`config.mk`:
```
export PLATFORM = ihp-sg13g2
export DESIGN_NAME = uart_tx_fifo
export DESIGN_NICKNAME = d
export VERILOG_FILES = /design/src/rtl/uart_tx_fifo.sv
export SDC_FILE = /design/constraint.sdc
export NUM_CORES = 1
export LEC_CHECK = 0
export ABC_AREA = 1
export BUFFER_PORTS_ARGS = -buffer_cell sg13g2_buf_1
export CORE_ASPECT_RATIO = 0.5
export CORE_UTILIZATION = 44
export CTS_BUF_LIST = sg13g2_buf_4
export DETAILED_ROUTE_END_ITERATION = 7
export PLACE_DENSITY_LB_ADDON = 0.05
export SKIP_LAST_GASP = 1
export SYNTH_ARGS = -nofsm -noshare
export SYNTH_HDL_FRONTEND = slang
export SYNTH_SLANG_ARGS = --single-unit
```
`constraint.sdc`:
```
create_clock -name clk_i -period 2.22 [get_ports clk_i]
set_clock_uncertainty 0.15 [all_clocks]
set_input_delay 0.555 -clock clk_i [delete_from_list [all_inputs] [get_ports clk_i]]
set_output_delay 0.555 -clock clk_i [all_outputs]
set_load 0.01 [all_outputs]
```
`src/rtl/uart_tx_fifo.sv`:
```
// UART transmitter fed by a small FIFO. Each frame is a start bit, LSB-first data,
// optional parity and one or two stop bits; queued words go out back-to-back.
module uart_tx_fifo #(
    parameter int CLKS_PER_BIT = 10417,
    parameter int DATA_BITS    = 8,
    parameter int PARITY       = 0,
    parameter int STOP_BITS    = 1,
    parameter int FIFO_DEPTH   = 4
) (
    input  logic                          clk_i,
    input  logic                          rst_i,
    input  logic [DATA_BITS-1:0]          data_i,
    input  logic                          valid_i,
    output logic                          ready_o,
    output logic                          busy_o,
    output logic [$clog2(FIFO_DEPTH):0]   fifo_count_o,
    output logic                          uart_txd_o
);
    localparam int AW = $clog2(FIFO_DEPTH);
    localparam int CW = AW + 1;
    localparam logic [15:0] T_RELOAD = 16'(CLKS_PER_BIT - 1);

    typedef enum logic [2:0] {IDLE, START, DATA, PARITY_BIT, STOP} state_t;

    logic [DATA_BITS-1:0] mem_q [FIFO_DEPTH];
    logic [AW-1:0]        wptr_q, wptr_d, rptr_q, rptr_d;
    logic [CW-1:0]        count_q, count_d;
    state_t               state_q, state_d;
    logic [15:0]          timer_q, timer_d;
    logic [2:0]           bidx_q, bidx_d;
    logic [DATA_BITS-1:0] shift_q, shift_d;
    logic                 par_q, par_d;
    logic                 txd_q, txd_d;
    logic                 push, pop, bit_end;
    logic [DATA_BITS-1:0] head;

    assign ready_o      = (count_q != CW'(FIFO_DEPTH));
    assign busy_o       = (state_q != IDLE) || (count_q != '0);
    assign fifo_count_o = count_q;
    assign uart_txd_o   = txd_q;
    assign push         = valid_i && ready_o;
    assign head         = mem_q[rptr_q];
    assign bit_end      = (timer_q == '0);

    always_comb begin
        state_d = state_q;
        timer_d = timer_q;
        bidx_d  = bidx_q;
        shift_d = shift_q;
        par_d   = par_q;
        txd_d   = txd_q;
        pop     = 1'b0;
        case (state_q)
            IDLE: begin
                timer_d = '0;
                txd_d   = 1'b1;
            end
            START: begin
                if (bit_end) begin
                    state_d = DATA;
                    timer_d = T_RELOAD;
                    bidx_d  = '0;
                    txd_d   = shift_q[0];
                end else begin
                    timer_d = timer_q - 16'd1;
                end
            end
            DATA: begin
                if (!bit_end) begin
                    timer_d = timer_q - 16'd1;
                end else if (bidx_q == 3'(DATA_BITS - 1)) begin
                    timer_d = T_RELOAD;
                    bidx_d  = '0;
                    if (PARITY != 0) begin
                        state_d = PARITY_BIT;
                        txd_d   = par_q;
                    end else begin
                        state_d = STOP;
                        txd_d   = 1'b1;
                    end
                end else begin
                    timer_d = T_RELOAD;
                    bidx_d  = bidx_q + 3'd1;
                    shift_d = {1'b0, shift_q[DATA_BITS-1:1]};
                    txd_d   = shift_q[1];
                end
            end
            PARITY_BIT: begin
                if (bit_end) begin
                    state_d = STOP;
                    timer_d = T_RELOAD;
                    bidx_d  = '0;
                    txd_d   = 1'b1;
                end else begin
                    timer_d = timer_q - 16'd1;
                end
            end
            STOP: begin
                if (!bit_end) begin
                    timer_d = timer_q - 16'd1;
                end else if (bidx_q == 3'(STOP_BITS - 1)) begin
                    state_d = IDLE;
                    timer_d = '0;
                    txd_d   = 1'b1;
                end else begin
                    timer_d = T_RELOAD;
                    bidx_d  = bidx_q + 3'd1;
                end
            end
            default: begin
                state_d = IDLE;
                timer_d = '0;
                txd_d   = 1'b1;
            end
        endcase
        // A waiting word starts from idle, or straight after the final stop cycle.
        if (count_q != '0 && (state_q == IDLE ||
            (state_q == STOP && bit_end && bidx_q == 3'(STOP_BITS - 1)))) begin
            pop     = 1'b1;
            state_d = START;
            timer_d = T_RELOAD;
            bidx_d  = '0;
            shift_d = head;
            par_d   = (PARITY == 1) ? ~(^head) : (^head);
            txd_d   = 1'b0;
        end
    end

    always_comb begin
        wptr_d  = push ? wptr_q + AW'(1) : wptr_q;
        rptr_d  = pop  ? rptr_q + AW'(1) : rptr_q;
        count_d = count_q + CW'(push) - CW'(pop);
    end

    always_ff @(posedge clk_i) begin
        if (push) mem_q[wptr_q] <= data_i;
    end

    always_ff @(posedge clk_i or posedge rst_i) begin
        if (rst_i) begin
            wptr_q  <= '0;
            rptr_q  <= '0;
            count_q <= '0;
            state_q <= IDLE;
            timer_q <= '0;
            bidx_q  <= '0;
            shift_q <= '0;
            par_q   <= 1'b0;
            txd_q   <= 1'b1;
        end else begin
            wptr_q  <= wptr_d;
            rptr_q  <= rptr_d;
            count_q <= count_d;
            state_q <= state_d;
            timer_q <= timer_d;
            bidx_q  <= bidx_d;
            shift_q <= shift_d;
            par_q   <= par_d;
            txd_q   <= txd_d;
        end
    end
endmodule
```
`ihp-sg13g2_excerpts/config.mk`:
```
# Excerpt of ihp-sg13g2/config.mk
# A value set with ?= is a default, which the design's own settings replace.
export DONT_USE_CELLS += \
sg13g2_lgcp_1 \
sg13g2_sighold \
sg13g2_slgcp_1 \
sg13g2_dfrbp_2
export CORE_MARGIN ?= 17.5
export PLACE_DENSITY ?= 0.65
export MIN_ROUTING_LAYER    ?= Metal2
export MAX_ROUTING_LAYER    ?= Metal5
```
`ihp-sg13g2_excerpts/tech.lef`:
```
# Excerpt of ihp-sg13g2/lef/sg13g2_tech.lef
LAYER Metal2
  TYPE ROUTING ;
  DIRECTION VERTICAL ;
  PITCH 0.48 ;
  WIDTH 0.20 ;
END Metal2
LAYER Metal3
  TYPE ROUTING ;
  DIRECTION HORIZONTAL ;
  PITCH 0.42 ;
  WIDTH 0.20 ;
END Metal3
LAYER Metal4
  TYPE ROUTING ;
  DIRECTION VERTICAL ;
  PITCH 0.48 ;
  WIDTH 0.20 ;
END Metal4
LAYER Metal5
  TYPE ROUTING ;
  DIRECTION HORIZONTAL ;
  PITCH 0.42 ;
  WIDTH 0.20 ;
END Metal5
# Excerpt of ihp-sg13g2/lef/sg13g2_stdcell.lef
SITE CoreSite
  CLASS CORE ;
  SIZE 0.48 BY 3.78 ;
END CoreSite
```
`ihp-sg13g2_excerpts/setRC.tcl`:
```
# Excerpt of ihp-sg13g2/setRC.tcl
# Resistance in kohm and capacitance in pF, per um of wire. Final timing uses extracted values instead.
set_layer_rc -layer Metal2 -resistance 2.53519E-03 -capacitance 1.69121E-04
set_layer_rc -layer Metal3 -resistance 1.54329E-03 -capacitance 1.82832E-04
set_layer_rc -layer Metal4 -resistance 6.31424E-04 -capacitance 1.66454E-04
set_layer_rc -layer Metal5 -resistance 6.84051E-04 -capacitance 8.57431E-05
set_wire_rc -signal -resistance 2.07259E-03 -capacitance 1.73072E-04
set_wire_rc -clock -resistance 2.48603E-03 -capacitance 1.44812E-04
```
`ihp-sg13g2_excerpts/cells.lib`:
```
/* Excerpt of the cell library that the flow read, with its values unchanged. It holds, for a
   selection of cell families, the type with the most total area after synthesis of the first run.
   It also covers part of the worst setup path after synthesis of the first run. Some of that path's
   arcs have their delay table, with only the index points near the path's slews and loads. Of an
   arc's conditions, only those that set its delay on the path are kept. Other cells, attributes and
   tables are omitted. */
/* ihp-sg13g2/lib/sg13g2_stdcell_typ_1p20V_25C.lib */
library (sg13g2_stdcell_typ_1p20V_25C) {
  delay_model : table_lookup;
  capacitive_load_unit (1,pf);
  leakage_power_unit : "1pW";
  time_unit : "1ns";
  voltage_unit : "1V";
  input_threshold_pct_fall : 50;
  input_threshold_pct_rise : 50;
  nom_temperature : 25;
  nom_voltage : 1.2;
  output_threshold_pct_fall : 50;
  output_threshold_pct_rise : 50;
  slew_lower_threshold_pct_fall : 20;
  slew_lower_threshold_pct_rise : 20;
  slew_upper_threshold_pct_fall : 80;
  slew_upper_threshold_pct_rise : 80;
  operating_conditions (sg13g2_stdcell_typ_1p20V_25C) {
    process : 1;
    temperature : 25;
    voltage : 1.2;
  }
  lu_table_template (TIMING_DELAY_7x7ds1) {
    variable_1 : input_net_transition;
    variable_2 : total_output_net_capacitance;
  }
  cell (sg13g2_buf_8) {
    area : 23.5872;
    pin (X) {
      direction : "output";
      function : "A";
      max_capacitance : 2.4;
      timing () {
        related_pin : "A";
        timing_sense : positive_unate;
        timing_type : combinational;
        cell_fall (TIMING_DELAY_7x7ds1) {
          index_1 ("0.0186, 0.0966");
          index_2 ("0.001, 0.1872, 0.312");
          values ( \
            "0.0630408, 0.128584, 0.164302", \
            "0.100198, 0.166951, 0.202729" \
          );
        }
      }
    }
    pin (A) {
      direction : "input";
      capacitance : 0.00856578;
    }
  }
  cell (sg13g2_dfrbpq_1) {
    area : 48.9888;
    cell_leakage_power : 510.516;
    pin (Q) {
      direction : "output";
      function : "IQ";
      max_capacitance : 0.3;
      timing () {
        related_pin : "CLK";
        timing_sense : non_unate;
        timing_type : rising_edge;
        cell_fall (TIMING_DELAY_7x7ds1) {
          index_1 ("0.0186, 0.0966");
          index_2 ("0.001, 0.0234, 0.039");
          values ( \
            "0.154285, 0.209118, 0.243731", \
            "0.191894, 0.246853, 0.281603" \
          );
        }
      }
    }
    pin (CLK) {
      direction : "input";
      capacitance : 0.00276968;
    }
    pin (D) {
      direction : "input";
      capacitance : 0.00141962;
    }
    pin (RESET_B) {
      direction : "input";
      capacitance : 0.00508666;
    }
    ff (IQ,IQN) {
      clear : "RESET_B'";
      clocked_on : "CLK";
      next_state : "D";
    }
  }
  cell (sg13g2_inv_1) {
    area : 5.4432;
    cell_leakage_power : 63.0032;
    pin (Y) {
      direction : "output";
      function : "!(A)";
      max_capacitance : 0.3;
    }
    pin (A) {
      direction : "input";
      capacitance : 0.00286745;
    }
  }
  cell (sg13g2_nand2_1) {
    area : 7.2576;
    cell_leakage_power : 81.2456;
    pin (Y) {
      direction : "output";
      function : "!(A*B)";
      max_capacitance : 0.3;
    }
    pin (A) {
      direction : "input";
      capacitance : 0.00288593;
    }
    pin (B) {
      direction : "input";
      capacitance : 0.00297812;
    }
  }
  cell (sg13g2_nand2_2) {
    area : 10.8864;
    pin (Y) {
      direction : "output";
      function : "!(A*B)";
      max_capacitance : 0.6;
      timing () {
        related_pin : "A";
        timing_sense : negative_unate;
        timing_type : combinational;
        cell_fall (TIMING_DELAY_7x7ds1) {
          index_1 ("0.0186, 0.0966");
          index_2 ("0.001, 0.0468");
          values ( \
            "0.027759, 0.128487", \
            "0.0486642, 0.169885" \
          );
        }
      }
    }
    pin (A) {
      direction : "input";
      capacitance : 0.00559162;
    }
    pin (B) {
      direction : "input";
      capacitance : 0.00571313;
    }
  }
  cell (sg13g2_nand4_1) {
    area : 10.8864;
    pin (Y) {
      direction : "output";
      function : "!(A*B*C*D)";
      max_capacitance : 0.3;
      timing () {
        related_pin : "A";
        timing_sense : negative_unate;
        timing_type : combinational;
        cell_fall (TIMING_DELAY_7x7ds1) {
          index_1 ("0.0186, 0.0966, 0.174");
          index_2 ("0.001, 0.0234");
          values ( \
            "0.0571422, 0.23621", \
            "0.0832838, 0.269501", \
            "0.101703, 0.302745" \
          );
        }
      }
    }
    pin (A) {
      direction : "input";
      capacitance : 0.00287103;
    }
    pin (B) {
      direction : "input";
      capacitance : 0.00301034;
    }
    pin (C) {
      direction : "input";
      capacitance : 0.00302907;
    }
    pin (D) {
      direction : "input";
      capacitance : 0.00299934;
    }
  }
  cell (sg13g2_nor2_2) {
    area : 10.8864;
    pin (Y) {
      direction : "output";
      function : "!(A+B)";
      max_capacitance : 0.3;
      timing () {
        related_pin : "A";
        timing_sense : negative_unate;
        timing_type : combinational;
        cell_rise (TIMING_DELAY_7x7ds1) {
          index_1 ("0.0186, 0.0966");
          index_2 ("0.001, 0.0234");
          values ( \
            "0.0393946, 0.106203", \
            "0.0627281, 0.136898" \
          );
        }
      }
    }
    pin (A) {
      direction : "input";
      capacitance : 0.00580332;
    }
    pin (B) {
      direction : "input";
      capacitance : 0.00560432;
    }
  }
  cell (sg13g2_o21ai_1) {
    area : 9.072;
    cell_leakage_power : 126.64;
    pin (Y) {
      direction : "output";
      function : "!((A1+A2)*B1)";
      max_capacitance : 0.3;
    }
    pin (A1) {
      direction : "input";
      capacitance : 0.00337155;
    }
    pin (A2) {
      direction : "input";
      capacitance : 0.0033406;
    }
    pin (B1) {
      direction : "input";
      capacitance : 0.00320963;
    }
  }
  cell (sg13g2_xnor2_1) {
    area : 14.5152;
    pin (Y) {
      direction : "output";
      function : "!(A^B)";
      max_capacitance : 0.3;
      timing () {
        related_pin : "A";
        timing_sense : positive_unate;
        timing_type : combinational;
        when : "B";
        cell_fall (TIMING_DELAY_7x7ds1) {
          index_1 ("0.0186, 0.0966");
          index_2 ("0.001, 0.0234");
          values ( \
            "0.071193, 0.16795", \
            "0.106734, 0.203694" \
          );
        }
      }
    }
    pin (A) {
      direction : "input";
      capacitance : 0.00562179;
    }
    pin (B) {
      direction : "input";
      capacitance : 0.00508831;
    }
  }
}
```
Use of the excerpt's cells after synthesis of the first run
{"cell": "dfrbpq_1", "n": 70, "area_um2": 3429.2}
{"cell": "nand2_1", "n": 94, "area_um2": 682.2}
{"cell": "o21ai_1", "n": 47, "area_um2": 426.4}
{"cell": "inv_1", "n": 41, "area_um2": 223.2}
{"cell": "xnor2_1", "n": 12, "area_um2": 174.2}
{"cell": "buf_8", "n": 2, "area_um2": 47.2}
{"cell": "nor2_2", "n": 4, "area_um2": 43.5}
{"cell": "nand4_1", "n": 2, "area_um2": 21.8}
{"cell": "nand2_2", "n": 1, "area_um2": 10.9}
{"cell": "types not in the excerpt (16)", "n": 107, "area_um2": 984.9}
{"cell": "all cells", "n": 380, "area_um2": 6043.5}

Slew, load and delay along the worst setup path after synthesis of the first run
Ideal clock, no wire load.
{"block": "synth_path_start", "path_type": "flip-flop to flip-flop", "launch_clock_arrival_ns": 0.0000}
{"cell": "dfrbpq_1", "pins": "CLK to Q", "edges": "rise to fall", "input_slew_ns": 0.0000, "fanout": 4, "output_load_pF": 0.0179, "arc_delay_ns": 0.1866, "out_arrival_ns": 0.1866}
{"cell": "nor2_2", "pins": "A to Y", "edges": "fall to rise", "input_slew_ns": 0.0629, "fanout": 2, "output_load_pF": 0.0058, "arc_delay_ns": 0.0679, "out_arrival_ns": 0.2545}
{"cell": "nand4_1", "pins": "A to Y", "edges": "rise to fall", "input_slew_ns": 0.0478, "fanout": 4, "output_load_pF": 0.0165, "arc_delay_ns": 0.1925, "out_arrival_ns": 0.4471}
{"cell": "nor3_2", "pins": "C to Y", "edges": "fall to rise", "input_slew_ns": 0.2133, "fanout": 4, "output_load_pF": 0.0137, "arc_delay_ns": 0.1554, "out_arrival_ns": 0.6025}
{"cell": "nand3_1", "pins": "A to Y", "edges": "rise to fall", "input_slew_ns": 0.1462, "fanout": 4, "output_load_pF": 0.0141, "arc_delay_ns": 0.1735, "out_arrival_ns": 0.7760}
{"cell": "nor3_2", "pins": "C to Y", "edges": "fall to rise", "input_slew_ns": 0.1532, "fanout": 4, "output_load_pF": 0.0136, "arc_delay_ns": 0.1422, "out_arrival_ns": 0.9182}
{"cell": "nand3_1", "pins": "A to Y", "edges": "rise to fall", "input_slew_ns": 0.1375, "fanout": 4, "output_load_pF": 0.0167, "arc_delay_ns": 0.1883, "out_arrival_ns": 1.1065}
{"cell": "nor3_2", "pins": "C to Y", "edges": "fall to rise", "input_slew_ns": 0.1704, "fanout": 4, "output_load_pF": 0.0117, "arc_delay_ns": 0.1368, "out_arrival_ns": 1.2433}
{"cell": "nand3_1", "pins": "A to Y", "edges": "rise to fall", "input_slew_ns": 0.1289, "fanout": 1, "output_load_pF": 0.0028, "arc_delay_ns": 0.0890, "out_arrival_ns": 1.3323}
{"cell": "nand2_1", "pins": "A to Y", "edges": "fall to rise", "input_slew_ns": 0.0674, "fanout": 1, "output_load_pF": 0.0057, "arc_delay_ns": 0.0521, "out_arrival_ns": 1.3844}
{"cell": "nand2_2", "pins": "A to Y", "edges": "rise to fall", "input_slew_ns": 0.0437, "fanout": 3, "output_load_pF": 0.0141, "arc_delay_ns": 0.0652, "out_arrival_ns": 1.4495}
{"cell": "buf_8", "pins": "A to X", "edges": "fall to fall", "input_slew_ns": 0.0573, "fanout": 10, "output_load_pF": 0.0338, "arc_delay_ns": 0.0931, "out_arrival_ns": 1.5427}
{"cell": "xnor2_1", "pins": "B to Y", "edges": "fall to rise", "input_slew_ns": 0.0294, "fanout": 2, "output_load_pF": 0.0080, "arc_delay_ns": 0.0932, "out_arrival_ns": 1.6359}
{"cell": "nand2_1", "pins": "A to Y", "edges": "rise to fall", "input_slew_ns": 0.0996, "fanout": 1, "output_load_pF": 0.0056, "arc_delay_ns": 0.0767, "out_arrival_ns": 1.7126}
{"cell": "xnor2_1", "pins": "A to Y", "edges": "fall to fall", "input_slew_ns": 0.0578, "fanout": 1, "output_load_pF": 0.0014, "arc_delay_ns": 0.0909, "out_arrival_ns": 1.8035}
{"block": "synth_path_end", "arrival_time_ns": 1.8035, "t_required_ns": 1.9475, "slack_ns": 0.1440}

==> results of run 1 <==
## area by class of cell
class,count,area share
clock inverters,10,0.00791
clock buffers,17,0.0359
multi-input cells,251,0.324
tie cells,32,0.0338
inverters,43,0.0356
flip-flops and latches,70,0.499
repair buffers,57,0.0633
## registers in the layout (all words and copies together) (netlist names)
| name | cells |
|---|---|
| fifo_count_o | 3 |
| state_q | 3 |
| bidx_q | 3 |
| uart_txd_o | 1 |
| shift_q | 8 |
| rptr_q | 2 |
| mem_q | 32 |
| wptr_q | 2 |
| timer_q | 16 |
## metal layers
layer,share of wire,wire length (um)
Metal5,0,0
Metal4,0.0056,53
Metal3,0.45,4210
Metal2,0.55,5190
## final timing paths
kind	endpoint	slack (ns)	depth (start not counted)
setup reg to reg	timer_q[13]	0.19	13
hold / removal	mem_q[2][1]	0.14	2
hold reg to reg	mem_q[2][1]	0.14	2
max in group asynchronous	shift_q[1]	0.98	4
min in group asynchronous	timer_q[11]	0.46	2
setup / recovery	timer_q[13]	0.19	13
## stage by stage
| stage | utilization | cell area [um^2] | hold WS, ns | power, mW | std cells |
|---|---|---|---|---|---|
| final | 0.525 | 6880 | 0.144 | 4.62 | 480 |
| after global routing | 0.525 | 6880 | 0.161 | 4.95 | 480 |
| after CTS | 0.514 | 6740 | 0.145 | 4.58 | 465 |
| after detailed placement | 0.491 | 6430 | 0.131 | 3.98 | 438 |
| after global placement | 0.491 | 6430 | 0.128 | 3.94 | 438 |
| after floorplan | - | 6270 | 0.116 | 3.65 | 411 |
## timing repair
action,CTS,global route
endpoints found under the hold margin,0,0
setup buffers,0,15
setup endpoints to repair,0,33
gates resized for setup,0,9
## worst max-delay path, stage by stage (launching register included)
cell and delay [ns]:
dfrbpq_2 0.19, nor2_2 0.07, nand4_1 0.14, nor3_2 0.15, nand3_1 0.14, nor3_2 0.15
nand3_1 0.15, nor3_2 0.13, buf_2 0.11, nand2_2 0.07, nand2b_2 0.04, buf_1 0.12
nand2_1 0.14, a21o_1 0.15
## synthesized netlist by cell type
master / n
and2_1: 1
nand2b_2: 1
nor2_2: 4
nand4_1: 2
tiehi: 1
inv_1: 41
nand2_1: 94
nand2b_1: 1
nand2_2: 1
nand3_1: 19
nor2b_1: 3
a22oi_1: 8
o21ai_1: 47
a21o_1: 7
a21oi_1: 24
xnor2_1: 12
inv_2: 2
nor3_2: 3
xor2_1: 1
buf_1: 13
dfrbpq_1: 70
nor4_1: 1
nor3_1: 5
nor2_1: 17
buf_8: 2
## cells by family after synthesis
logic type,Yosys count
AND/OR/NAND/NOR,152
AO/OA/AOI/OAI,86
flip-flops,70
buffers and inverters,58
XOR/XNOR,13
other,1
## power groups by stage
stage / registers [mW] / logic [mW] / clock network [mW]
after floorplan: 2.65 / 1.00 / 0
after global routing: 2.74 / 1.54 / 0.672
after CTS: 2.70 / 1.27 / 0.613
final: 2.69 / 1.33 / 0.594
after detailed placement: 2.72 / 1.27 / 0
after global placement: 2.70 / 1.24 / 0
==> impl_metrics.json, run 1 <==
{
  "busiest_layer": "Metal2",
  "grt_max_degree": 17,
  "switchingPower_mw": 1.31,
  "port_buffers": 16,
  "synthMuxAreaShare": 0,
  "post-route-period-util": 0.914,
  "dr.pass1.iters": 4,
  "grt_pass1_vias": 2731,
  "clkPwrFrac": 0.129,
  "drv_cap": 0,
  "power-per-cell-area_nw_per_um2": 672,
  "intPower_mw": 3.31,
  "drtAntennaViolNets": 0,
  "relSlewSlack": 0.863,
  "synth.top_cell.area_share": 0.567,
  "irDropWorstVdd_mv": 13.3,
  "rsz0062_at_grt": "true",
  "gr-usage-all-layers": 0.0582,
  "fin_crit_ns": 2.03,
  "core-area_um2": 13100,
  "htree_levels": 4,
  "drt-total-wl_mm": 9.45,
  "avgSynthCellArea_um2": 15.9,
  "max_freq_mhz": 493,
  "hold_viol_final": 0,
  "die_area_um2": 23700,
  "via_per_inst": 5.45,
  "drtIter0Drc": 119,
  "drive_gt1_frac": 0.0813,
  "antenna_found_initial": 0,
  "clkTransAtPathRegs_ns": 0.04,
  "final_cell_mix": "nand2_1, dfrbpq_1, buf_1",
  "cts_buffers": 17,
  "hold_start": "mem_q[2][1]",
  "boundaryPins": 17,
  "drc": 0,
  "taps": 0,
  "metal3_usage": 0.0973,
  "multi_input_area_um2": 2230,
  "tns_ns": 0,
  "hpwl_mm": 7.06,
  "final_common_cell": "nand2_1",
  "root_buffer": "buf_4",
  "worstPathArrival_ns": 2.06,
  "rows": 21,
  "drv_fanout": 1,
  "seq_power_share": 0.583,
  "setup_viol": 0,
  "p_leak_nw": 413,
  "gr-usage-metal4": 0,
  "cts_tree": "done",
  "crit_path_max_fanout": 5,
  "combPwrFrac": 0.289,
  "fill_cells": 777,
  "num_antenna_cells": 0,
  "synth.largest_area_cell": "dfrbpq_1",
  "synthToLayoutAreaGrowth_pct": 13.8,
  "ctsLongestPathBuffers": 2,
  "critPathCaptureType": "register",
  "start_kind": "register",
  "worstMarginPinSlew_ns": 0.343,
  "cts.sinks": 70,
  "p_sw_frac": 0.283,
  "syn_area_um2": 6040,
  "ys_seq_area_frac": 0.567,
  "wl_per_cell_um": 19.7,
  "slew_viol_final": 0,
  "grt_use_metal2": 0.140,
  "nets": 483,
  "synth_xor_area_frac": 0.0312,
  "synth_compound_area_frac": 0.136,
  "die_y_um": 118,
  "setup_ws_ns": 0.192,
  "status": "complete, but fails checks",
  "required_ns": 2.25,
  "ys_seq_elements": 70,
  "pre_cts_slack_ns": 0.0621,
  "initial_core_util": 0.461,
  "die_w_um": 201,
  "ys_types": 25,
  "synthSimpleGateAreaFrac": 0.202,
  "place_congestion": 0.464,
  "ys_warn_count": 1,
  "violations": "max-fanout violations",
  "seqCellArea_um2": 3430,
  "synth_area_leaders": "dfrbpq_1, nand2_1, o21ai_1, inv_1, a21oi_1",
  "grt_pass1_wl_mm": 15.7,
  "vias": 2615,
  "grt_remaining_overflow": 0,
  "insertion_delay_ns": 0.29,
  "synth_comb_area_leader": "simple AND/OR/NAND/NOR gates",
  "cts_hold_repair.buffers": 0,
  "startpoint": "timer_q[1]",
  "synth_cells": 380,
  "r2r-start": "timer_q[1]",
  "hold_path.class": "register to register",
  "worst-setup-path-type": "register to register"
}
(Power assumes the default switching activity.)
==> run 2, diff against run 1 <==
--- a/config.mk
+++ b/config.mk
@@ -7,6 +7,8 @@
 export LEC_CHECK = 0
 export ABC_AREA = 1
 export BUFFER_PORTS_ARGS = -buffer_cell sg13g2_buf_1
+export CELL_PAD_IN_SITES_DETAIL_PLACEMENT = 1
+export CELL_PAD_IN_SITES_GLOBAL_PLACEMENT = 1
 export CORE_ASPECT_RATIO = 0.5
 export CORE_UTILIZATION = 44
 export CTS_BUF_LIST = sg13g2_buf_4
==> run 2 against run 1 <==
Compared with the run above: the run still ends with max-fanout violations unresolved; global-route usage increased by 0.32 points; via count decreased by 0.46%; flip-flop and latch count unchanged; design area decreased by 0.42%; critical path type unchanged; clock power increased by 1%; wire length increased by 7.3%; final cell count decreased by 0.63%; hold slack got worse by 0.0085 ns; power about the same; sequential power about the same; count of clock-buffer cells in the layout unchanged; core utilization decreased by 0.22 points.
==> impl_metrics.json, run 2 (synthesis results as in run 1) <==
{
  "status": "complete, but fails checks",
  "violations": "max-fanout violations",
  "hold_start": "timer_q[0]",
  "critPathCaptureType": "register",
  "largest_reg_flops": 32,
  "num_antenna_cells": 0,
  "root_buffer": "buf_4",
  "worstMarginPinSlew_ns": 0.368,
  "intPower_mw": 3.29,
  "vias": 2603,
  "final_common_cell": "nand2_1",
  "taps": 0,
  "hold_viol_final": 0,
  "holdWs_ns": 0.135,
  "dr.pass1.iters": 4,
  "startpoint": "timer_q[0]",
  "irDropWorstVdd_mv": 10.8,
  "drive_gt1_frac": 0.0776,
  "final_cell_mix": "nand2_1, dfrbpq_1, inv_1",
  "core-area_um2": 13100,
  "relSlewSlack": 0.853,
  "switchingPower_mw": 1.33,
  "insertion_delay_ns": 0.29,
  "hold_path.class": "register to register",
  "worstPathArrival_ns": 2.07,
  "drv_cap": 0,
  "reg_top3": "mem_q (32), timer_q (16), shift_q (8)",
  "die_area_um2": 23700,
  "seq_power_share": 0.585,
  "clkPwrFrac": 0.130,
  "drv_fanout": 1,
  "die_y_um": 118,
  "hpwl_mm": 7.63,
  "drc": 0,
  "ctsLongestPathBuffers": 2,
  "crit_path_max_fanout": 8,
  "initial_core_util": 0.461,
  "fin_crit_ns": 2.05,
  "place_congestion": 0.458,
  "cts.sinks": 70,
  "grt_pass1_vias": 2792,
  "boundaryPins": 17,
  "cts_tree": "done",
  "drt-total-wl_mm": 10.1,
  "gr-usage-all-layers": 0.0615,
  "grt_remaining_overflow": 0,
  "die_w_um": 201,
  "required_ns": 2.24,
  "via_per_inst": 5.46,
  "antenna_found_initial": 0,
  "clkTransAtPathRegs_ns": 0.04,
  "post-route-period-util": 0.925,
  "r2r-start": "timer_q[0]",
  "nets": 480,
  "cts_buffers": 17,
  "worst-setup-path-type": "register to register",
  "combPwrFrac": 0.285,
  "rows": 21,
  "setup_viol": 0,
  "slew_viol_final": 0,
  "start_kind": "register",
  "largest_register": "mem_q",
  "wl_per_cell_um": 21.3,
  "grt_max_degree": 17,
  "drtAntennaViolNets": 0,
  "power-per-cell-area_nw_per_um2": 675,
  "port_buffers": 16,
  "pre_cts_slack_ns": 0.143,
  "setup_ws_ns": 0.167,
  "p_sw_frac": 0.288,
  "grt_pass1_wl_mm": 16.7,
  "max_freq_mhz": 487,
  "p_leak_nw": 370,
  "drtIter0Drc": 131,
  "htree_levels": 4,
  "synthToLayoutAreaGrowth_pct": 13.3
}
## run 2: changes by cell type in the layout (fill, tap and decap cells not counted)
cell,before,now
buf_1,51,48
dfrbpq_1,68,69
dfrbpq_2,2,1
inv_1,49,50
inv_4,1,0
## run 2: what timing repair did
item                                    4_1_cts  5_1_grt
endpoints found under the setup margin        0       14
resized for setup                             0        4
hold buffers                                  0        0
setup buffers                                 0       10
## run 2: final timing paths
check	to	slack (ns)	cells after the start
max	shift_q[5]	0.17	14
min	timer_q[0]	0.14	1
max reg2reg	shift_q[5]	0.17	14
min reg2reg	timer_q[0]	0.14	1
max in group asynchronous	shift_q[5]	1.06	4
min in group asynchronous	timer_q[8]	0.47	2
## run 2: critical path: stages (launching register included)
cell and delay [ns]:
dfrbpq_2 0.20, nor2_2 0.07, nand4_1 0.14, nor3_2 0.17
nand3_1 0.14, nor3_2 0.12, nand3_1 0.13, nor3_2 0.14
buf_2 0.11, nand2_2 0.05, buf_4 0.08, nor2_2 0.15
nor2_2 0.15, nand2_1 0.06, nand3_1 0.06
## run 2: area by class of cell
type / count / area (um^2)
Clock buffer: 17 / 247
Inverter: 43 / 240
Clock inverter: 10 / 54.4
Timing Repair Buffer: 54 / 414
Fill cell: 925 / 6260
Sequential cell: 70 / 3430
Multi-Input combinational cell: 251 / 2230
Tie cell: 32 / 232
## run 2: metal layers
metal | wire length (um) | vias up | track usage
Metal1 | - | 1437 | -
Metal2 | 5700 | 1148 | 0.155
Metal3 | 4350 | 18 | 0.0967
Metal4 | 99 | 0 | 0
Metal5 | 0 | - | 0
## run 2: power groups by stage
stage	clock network, mW	registers [mW]	logic [mW]
after global placement	0	2.71	1.24
after detailed placement	0	2.73	1.29
after CTS	0.616	2.71	1.30
after global routing	0.675	2.75	1.51
after floorplan	0	2.65	1.00
final	0.600	2.71	1.32
## run 2: through the flow
stage                     area [um^2]  setup TNS [ns]  instances  power [mW]  utilization
after floorplan                  6270               0        411        3.65            -
after global placement           6450               0        440        3.94        0.492
after detailed placement         6450               0        440        4.02        0.492
after CTS                        6750               0        467        4.63        0.515
after global routing             6850         -0.0128        477        4.94        0.523
final                            6850               0        477        4.62        0.523
==> run 3, diff against run 2 <==
--- a/config.mk
+++ b/config.mk
@@ -9,7 +9,6 @@
 export BUFFER_PORTS_ARGS = -buffer_cell sg13g2_buf_1
 export CELL_PAD_IN_SITES_DETAIL_PLACEMENT = 1
 export CELL_PAD_IN_SITES_GLOBAL_PLACEMENT = 1
-export CORE_ASPECT_RATIO = 0.5
 export CORE_UTILIZATION = 44
 export CTS_BUF_LIST = sg13g2_buf_4
 export DETAILED_ROUTE_END_ITERATION = 7
==> run 3 against run 2 <==
Compared with the run above: the flow still finishes with violations (max-fanout violations); first-iteration DRC count rose by 18%; die area is 2.1% lower; final cell count decreased by 0.42%; critical path depth grew 1; non-clock buffer count is 2 lower; largest cell class unchanged.
==> impl_metrics.json, run 3 (synthesis results as in run 1) <==
{
  "crit_buf_inv": 1,
  "max_freq_mhz": 472,
  "gr-usage-all-layers": 0.0631,
  "drv_cap": 0,
  "port_buffers": 16,
  "drv_fanout": 1,
  "crit_chain": "nor2_2 > nand4_1 > nor3_2 > nand3_1 > nor3_2 > nand3_1 > nor3_2 > nand3_1 > nand2_1 > nand2_2 > buf_4 > o21ai_1 > nand2_1 > nand2_1 > nand2_1",
  "place_congestion": 0.456,
  "grt_max_degree": 17,
  "drt-total-wl_mm": 10.1,
  "rsz0062_at_grt": "true",
  "worst-setup-path-type": "register to register",
  "clkTransAtPathRegs_ns": 0.04,
  "p_leak_nw": 379,
  "drc": 0,
  "ctsLongestPathBuffers": 2,
  "cts_buffers": 17,
  "taps": 0,
  "fin_crit_ns": 2.12,
  "min_path_cells": 2,
  "wl_metal2_mm": 5.76,
  "rows": 30,
  "largest_reg_flops": 32,
  "via_per_inst": 5.55,
  "worstPathArrival_ns": 2.14,
  "cts.sinks": 70,
  "worstMarginPinSlew_ns": 0.347,
  "power.total_mw": 4.62,
  "setup_ws_ns": 0.0995,
  "htree_levels": 4,
  "num_antenna_cells": 0,
  "wl_per_cell_um": 21.2,
  "insertion_delay_ns": 0.28,
  "required_ns": 2.23,
  "grt_pass1_vias": 2911,
  "r2r_cells": 15,
  "power-per-cell-area_nw_per_um2": 677,
  "synthToLayoutAreaGrowth_pct": 13.0,
  "setup_viol": 0,
  "holdWs_ns": 0.141,
  "boundaryPins": 17,
  "slowest_delay_ns": 0.22,
  "relSlewSlack": 0.862,
  "post-route-period-util": 0.955,
  "dr.pass1.iters": 4,
  "hpwl_mm": 7.46,
  "cts_hold_repair.buffers": 0,
  "path_delay_family": "simple AND/OR/NAND/NOR gates",
  "crit_path_max_fanout": 6,
  "reg_top3": "mem_q (32), timer_q (16), shift_q (8)",
  "drtIter0Drc": 154,
  "grt_pass1_wl_mm": 17.0,
  "largest_register": "mem_q",
  "irDropWorstVdd_mv": 5.18,
  "status": "complete, but fails checks",
  "die_area_um2": 23200,
  "final_common_cell": "nand2_1",
  "core-area_um2": 13200,
  "drtAntennaViolNets": 0,
  "root_buffer": "buf_4",
  "cts_tree": "done",
  "hold_viol_final": 0,
  "slew_viol_final": 0,
  "violations": "max-fanout violations",
  "drive_gt1_frac": 0.0716,
  "die_y_um": 152,
  "slowest_stage": "dfrbpq_1",
  "critPathCaptureType": "register",
  "start_kind": "register",
  "path_common_cell": "nand2_1",
  "grt_remaining_overflow": 0,
  "antenna_found_initial": 0,
  "wl_metal4_um": 130,
  "pre_cts_slack_ns": 0.0830,
  "fill_cells": 921,
  "initial_core_util": 0.457,
  "nets": 478,
  "worstSetupPathDepth": 15,
  "die_w_um": 152,
  "vias": 2638,
  "hold_path.class": "register to register",
  "final_cell_mix": "nand2_1, dfrbpq_1, inv_1",
  "dr_wl_metal3_mm": 4.17
}
-- run 3: cell types whose count changed in the layout (fill, tap and decap cells not counted), sizes merged --
| cell | before | now |
|---|---|---|
| buf | 71 | 69 |
-- run 3: where the power goes --
part | switching (mW) | internal [mW]
clock | 0.301 | 0.292
sequential | 0.214 | 2.48
combinational | 0.811 | 0.521
total | 1.33 | 3.29
-- run 3: timing repair --
action / CTS / global route
setup buffers: 0 / 9
setup endpoints to repair: 0 / 17
resized for setup: 0 / 4
endpoints found under the hold margin: 0 / 0
-- run 3: final timing paths --
| path | startpoint | slack, ns | endpoint |
|---|---|---|---|
| worst max-delay path | timer_q[0] | 0.1 | fifo_count_o[2] |
| worst min-delay path | mem_q[3][7] | 0.14 | mem_q[3][7] |
| worst max register to register | timer_q[0] | 0.1 | fifo_count_o[2] |
| worst min register to register | mem_q[3][7] | 0.14 | mem_q[3][7] |
| max in group asynchronous | rst_i | 0.99 | timer_q[5] |
| min in group asynchronous | rst_i | 0.49 | wptr_q[0] |
-- run 3: stage by stage --
stage / instance area [um^2] / utilization / TNS [ns] / cells
6_report: 6830 / 0.516 / 0 / 475
5_1_grt: 6830 / 0.516 / -0.433 / 475
4_1_cts: 6740 / 0.510 / 0 / 466
3_5_place_dp: 6440 / 0.487 / 0 / 439
3_3_place_gp: 6440 / 0.487 / 0 / 439
2_1_floorplan: 6270 / - / 0 / 411
-- run 3: cell type report --
type,count,area (um^2),area share
clock inverters,10,54.4,0.00797
repair buffers,52,396,0.0579
multi-input cells,251,2230,0.327
inverters,43,240,0.0351
tie cells,32,232,0.0340
clock buffers,17,247,0.0361
flip-flops and latches,70,3430,0.502
-- run 3: worst register-to-register path, delay by kind of cell (launching register included) --
| kind | cells | stage delay, ns |
|---|---|---|
| AND/OR/NAND/NOR | 13 | 1.39 |
| flip-flops | 1 | 0.22 |
| AO/OA/AOI/OAI | 1 | 0.14 |
| buffers and inverters | 1 | 0.11 |
-- run 3: layer usage --
| layer | GRT usage | part of all wire | vias up |
|---|---|---|---|
| Metal2 | 0.163 | 0.57 | 1177 |
| Metal1 | - | - | 1439 |
| Metal4 | 0.00177 | 0.013 | 0 |
| Metal5 | 0 | 0 | - |
| Metal3 | 0.0960 | 0.41 | 22 |
